**src/rtl/stream_demux_pkg.sv**
```systemverilog
// stream_demux_pkg
//   Shared definitions for the 1-to-N stream demultiplexer:
//   - sel_width(): select-index width for a channel count (at least 1 bit)
//   - reset values for per-channel slot state and the drop counter
//   - ch_lsb(): LSB of channel k within a flattened NUM_CH*DATA_W bus
package stream_demux_pkg;

  // Smallest w with 2**w >= n, never below 1 so a select port always exists.
  function automatic int sel_width(input int n);
    int w;
    w = 1;
    while ((1 << w) < n) w++;
    return w;
  endfunction

  localparam logic SLOT_VLD_RST  = 1'b0;
  localparam int   SLOT_DATA_RST = 0;
  localparam int   DROP_CNT_RST  = 0;

  function automatic int ch_lsb(input int k, input int data_w);
    return k * data_w;
  endfunction

endpackage

```
**src/rtl/demux_slot.sv**
```systemverilog
// demux_slot
//   One-entry registered holding slot for a single output channel.
//   Ports:
//     clk, rst     - clock, synchronous active-high reset
//     load         - write load_data this cycle (caller only asserts when free)
//     load_data    - beat to store
//     drain_ready  - consumer ready for this channel
//     valid, data  - slot contents; data is 0 whenever the slot is empty
//     free         - slot can take a beat this cycle (empty or draining)
module demux_slot
  import stream_demux_pkg::*;
#(
  parameter int DATA_W = 2
)(
  input  logic              clk,
  input  logic              rst,
  input  logic              load,
  input  logic [DATA_W-1:0] load_data,
  input  logic              drain_ready,
  output logic              valid,
  output logic [DATA_W-1:0] data,
  output logic              free
);

  // Full-throughput slot: a draining slot can be refilled in the same cycle.
  assign free = ~valid | drain_ready;

  always_ff @(posedge clk) begin
    if (rst) begin
      valid <= SLOT_VLD_RST;
      data  <= DATA_W'(SLOT_DATA_RST);
    end else if (load) begin
      // Load wins over drain: a simultaneous drain+load keeps the slot full.
      valid <= 1'b1;
      data  <= load_data;
    end else if (valid & drain_ready) begin
      valid <= 1'b0;
      data  <= DATA_W'(SLOT_DATA_RST);
    end
  end

endmodule

```
**src/rtl/stream_demux_1ton.sv**
```systemverilog
// stream_demux_1ton
//   Routes a valid/ready input stream to one of NUM_CH channels, selected
//   per beat by in_sel. Each channel owns a one-entry slot (demux_slot) so
//   backpressure on one consumer only stalls beats aimed at that channel.
//   Beats with in_sel >= NUM_CH are accepted and dropped; each drop raises
//   a one-cycle err_sel pulse and bumps a saturating drop_cnt.
//   Ports:
//     clk, rst               - clock, synchronous active-high reset
//     in_data/in_sel/in_valid/in_ready - input stream
//     out_data  [NUM_CH*DATA_W] - channel k at [k*DATA_W +: DATA_W]
//     out_valid/out_ready [NUM_CH] - per-channel handshake
//     err_sel                - drop pulse
//     drop_cnt  [CNT_W]      - saturating drop count
//   Build option DEMUX_BROADCAST_EN adds in_bcast: when high, a beat is
//   written into every slot at once (needs all slots free; in_sel ignored).
module stream_demux_1ton
  import stream_demux_pkg::*;
#(
  parameter  int DATA_W = 2,
  parameter  int NUM_CH = 4,
  parameter  int CNT_W  = 8,
  localparam int SEL_W  = sel_width(NUM_CH)
)(
  input  logic                     clk,
  input  logic                     rst,
  input  logic [DATA_W-1:0]        in_data,
  input  logic [SEL_W-1:0]         in_sel,
  input  logic                     in_valid,
  output logic                     in_ready,
`ifdef DEMUX_BROADCAST_EN
  input  logic                     in_bcast,
`endif
  output logic [NUM_CH*DATA_W-1:0] out_data,
  output logic [NUM_CH-1:0]        out_valid,
  input  logic [NUM_CH-1:0]        out_ready,
  output logic                     err_sel,
  output logic [CNT_W-1:0]         drop_cnt
);

  logic [NUM_CH-1:0]      free;
  logic [NUM_CH-1:0]      load;
  logic [(1<<SEL_W)-1:0]  free_pad;
  logic                   sel_ok;
  logic                   bcast;
  logic                   accept;
  logic                   drop;

`ifdef DEMUX_BROADCAST_EN
  assign bcast = in_bcast;
`else
  assign bcast = 1'b0;
`endif

  assign sel_ok = int'(in_sel) < NUM_CH;

  // Pad the free vector to the full select range so in_sel can index it
  // directly when NUM_CH is not a power of two; padding is never used
  // because sel_ok steers those indices elsewhere.
  always_comb begin
    free_pad               = '0;
    free_pad[NUM_CH-1:0]   = free;
  end

  // Ready never looks at in_valid, so producers may wait on it safely.
  always_comb begin
    if (rst)          in_ready = 1'b0;
    else if (bcast)   in_ready = &free;
    else if (!sel_ok) in_ready = 1'b1;
    else              in_ready = free_pad[in_sel];
  end

  assign accept = in_valid & in_ready;
  assign drop   = accept & ~bcast & ~sel_ok;

  for (genvar k = 0; k < NUM_CH; k++) begin : g_ch
    assign load[k] = accept & (bcast | (sel_ok & (in_sel == SEL_W'(k))));

    demux_slot #(.DATA_W(DATA_W)) u_slot (
      .clk         (clk),
      .rst         (rst),
      .load        (load[k]),
      .load_data   (in_data),
      .drain_ready (out_ready[k]),
      .valid       (out_valid[k]),
      .data        (out_data[ch_lsb(k, DATA_W) +: DATA_W]),
      .free        (free[k])
    );
  end

  always_ff @(posedge clk) begin
    if (rst) begin
      err_sel  <= 1'b0;
      drop_cnt <= CNT_W'(DROP_CNT_RST);
    end else begin
      err_sel <= drop;
      if (drop && (drop_cnt != '1))
        drop_cnt <= drop_cnt + 1'b1;
    end
  end

endmodule

```
**config.mk**
```make
export PLATFORM = ihp-sg13g2
export DESIGN_NAME = stream_demux_1ton
export DESIGN_NICKNAME = d
export VERILOG_FILES = /design/src/rtl/stream_demux_pkg.sv /design/src/rtl/demux_slot.sv /design/src/rtl/stream_demux_1ton.sv
export SDC_FILE = /design/constraint.sdc
export NUM_CORES = 1
export LEC_CHECK = 0
export ABC_CLOCK_PERIOD_IN_PS = 1550
export BUFFER_PORTS_ARGS = -buffer_cell sg13g2_buf_4
export CELL_PAD_IN_SITES_DETAIL_PLACEMENT = 1
export CELL_PAD_IN_SITES_GLOBAL_PLACEMENT = 2
export CORE_MARGIN = 24
export CORE_UTILIZATION = 30
export CTS_CLUSTER_DIAMETER = 150
export CTS_CLUSTER_SIZE = 5
export DETAILED_ROUTE_END_ITERATION = 10
export GPL_TIMING_DRIVEN = 1
export HOLD_SLACK_MARGIN = 0.08
export PLACE_DENSITY = 0.89
export SKIP_LAST_GASP = 1
export SYNTH_ARGS = -nofsm -noshare
export SYNTH_HDL_FRONTEND = slang
export SYNTH_SLANG_ARGS = --single-unit
```
**constraint.sdc**
```tcl
create_clock -name clk -period 1.55 [get_ports clk]
set_clock_uncertainty 0.15 [all_clocks]
set_input_delay 0.465 -clock clk [delete_from_list [all_inputs] [get_ports clk]]
set_output_delay 0.465 -clock clk [all_outputs]
set_load 0.02 [all_outputs]
```
==> impl_metrics.json <==
{
  "root_buffer": "buf_4",
  "gp_congestion": 0.500,
  "final_antenna_net_count": 0,
  "io_buffers": 23,
  "dieHeight_um": 119,
  "initial_core_util": 0.313,
  "fin_ws_ns": -0.0579,
  "cts_max_level": 1,
  "postSynthCellCount": 103,
  "ys_ff_latch": 12,
  "criticalPathCategory": "in -> out",
  "r2r_start": "g_ch[1].u_slot.valid",
  "clock_latency_ns": 0.17,
  "nWellTaps": 0,
  "rows": 18,
  "max_freq_mhz": 622,
  "core-area_sq_um": 4800,
  "fin_crit_sh": 1.04,
  "syn_area_sq_um": 1500,
  "rsz0062_at_grt": "true",
  "drv_fanout": 0,
  "drv_cap": 0,
  "ys_warn_count": 1,
  "n_antenna_cell": 0,
  "grt_max_degree": 9,
  "violations": "negative setup slack",
  "grt_pass1_vias": 822,
  "p_per_area_nw_per_um2": 342,
  "whs_endpoint": "g_ch[3].u_slot.data[1]",
  "worst-r2r-setup-slack_ns": 0.75,
  "period_minus_slack_ns": 1.61,
  "worstHoldStart": "g_ch[3].u_slot.data[1]",
  "dieArea_sq_um": 14100,
  "vias": 785,
  "total_power_mw": 0.694,
  "synthDistinctLibCells": 20,
  "crit_required_ns": 0.93,
  "pin_count": 33,
  "dp_hpwl_um": 3000,
  "ff2ff_path_depth": 2,
  "fp.dieW_um": 119,
  "max-clock-path-buffers": 2,
  "drive_gt1_frac": 0.231,
  "path_max_fanout": 2,
  "viasPerCell": 5.49,
  "crit_arrival_ns": 0.99,
  "worstSetupEndpointType": "output pin",
  "final_common_cell": "buf_4",
  "timing.hold.ws_ns": 0.232,
  "antenna_found_initial": 0,
  "fin_nets": 156,
  "holdPathStages": 2,
  "p_leak_nw": 170,
  "synth-main-ff-cell": "dfrbpq_1",
  "yosysSeqAreaShare": 0.391,
  "layout_common_cells": "buf_4 (23), nand3_1 (17), dfrbpq_1 (12), tiehi (12)",
  "maxSlewHeadroom": 0.917,
  "syn_to_final_growth_pct": 34.9,
  "setup_viol": 1,
  "slew_viol_final": 0,
  "cts_tree": "done",
  "hold_viol_final": 0,
  "startpoint_type": "input port",
  "syn_area_per_cell_sq_um": 14.6,
  "worst_pin_slew_ns": 0.209,
  "dr.first_iter.drc_count": 60,
  "outcome": "finished with violations",
  "routedWlPerCell_um": 25.0,
  "wirelength_um": 3570,
  "reg2reg_to": "g_ch[1].u_slot.data[1]",
  "gr-total-overflow": 0,
  "min_path_type": "reg -> reg",
  "cts_sinks": 12,
  "grt_pass1_wl_um": 5490,
  "ir_drop_mv": 1.87,
  "grt_usage": 0.0359,
  "firstDrtPassIters": 4,
  "drcViolationCount": 0,
  "crit_start": "out_ready[3]",
  "cts_buffers": 3,
  "clk_pin_slew_worst_paths_ns": 0.05
}
[critical path, cell delays in order]
cell and delay (ns):
buf_4 0.06, nand2b_1 0.09, mux4_1 0.21, nor2b_2 0.09, buf_8 0.08
[cells by family (layout without fill, tap and decap cells)]
group	Yosys count	in the layout	share of synthesized area
other	2	21	0.00966
buffers and inverters	27	48	0.129
muxes	1	1	0.0254
AOI/OAI and AO/OA	4	4	0.0242
DFF	12	12	0.391
and+or+nand+nor	57	57	0.420
[flip-flops by register name (all words and copies together), names as in the netlist]
register           count
g_ch.u_slot.data       8
g_ch.u_slot.valid      4
[how the worst max path moves through the flow]
| stage | to | slack [ns] | depth (start not counted) |
|---|---|---|---|
| 2_1_floorplan | in_ready | 0.06 | 3 |
| 3_3_place_gp | in_ready | -0.07 | 5 |
| 3_5_place_dp | in_ready | -0.09 | 5 |
| 4_1_cts | in_ready | -0.08 | 5 |
| 5_1_grt | in_ready | -0.11 | 5 |
| 6_report | in_ready | -0.06 | 5 |
[cells in the mapped netlist (2+ instances only)]
cell type / number / share of area
nand3_1: 17 / 0.10
buf_1: 14 / 0.068
dfrbpq_1: 12 / 0.39
inv_1: 11 / 0.040
nand3b_1: 9 / 0.076
nand4_1: 8 / 0.058
or4_1: 8 / 0.077
a21oi_1: 4 / 0.024
nand2b_1: 4 / 0.024
nor2_1: 4 / 0.019
and3_1: 2 / 0.017
nor3_2: 2 / 0.022
[layer usage]
metal / routed length, um / vias to the layer above / GRT usage
Metal5: 0 / - / 0
Metal4: 14 / 0 / 0
Metal3: 1530 / 4 / 0.0546
Metal1: - / 426 / -
Metal2: 2030 / 355 / 0.0938
[what timing repair did]
action / 4_1_cts / 5_1_grt
hold buffers: 0 / 0
setup endpoints to repair: 1 / 1
gates resized for setup: 3 / 4
setup buffers: 0 / 2
cloned: 0 / 0
pin swaps: 0 / 0
[final cells by class]
cell class | instances | area (sq um)
clock buffers | 3 | 43.5
fillers | 352 | 2770
inverters | 11 | 59.9
multi-input cells | 62 | 720
flip-flops and latches | 12 | 588
tie cells | 21 | 152
repair buffers | 34 | 463
[power by group]
part	switching (mW)	internal, mW
Sequential	0.00796	0.435
Clock	0.0721	0.0714
Combinational	0.0542	0.0532
Total	0.134	0.559
[stage by stage]
step	std cells	setup slack (ns)	setup TNS [ns]	util	area (sq um)
4_1_cts	141	-0.0814	-0.0814	0.410	1970
2_1_floorplan	122	0.0627	0	-	1640
6_report	143	-0.0579	-0.0579	0.422	2030
3_5_place_dp	138	-0.0918	-0.0918	0.397	1910
3_3_place_gp	138	-0.0673	-0.0673	0.397	1910
5_1_grt	143	-0.105	-0.105	0.422	2030
Note: power is estimated with default switching activity, not from simulation.
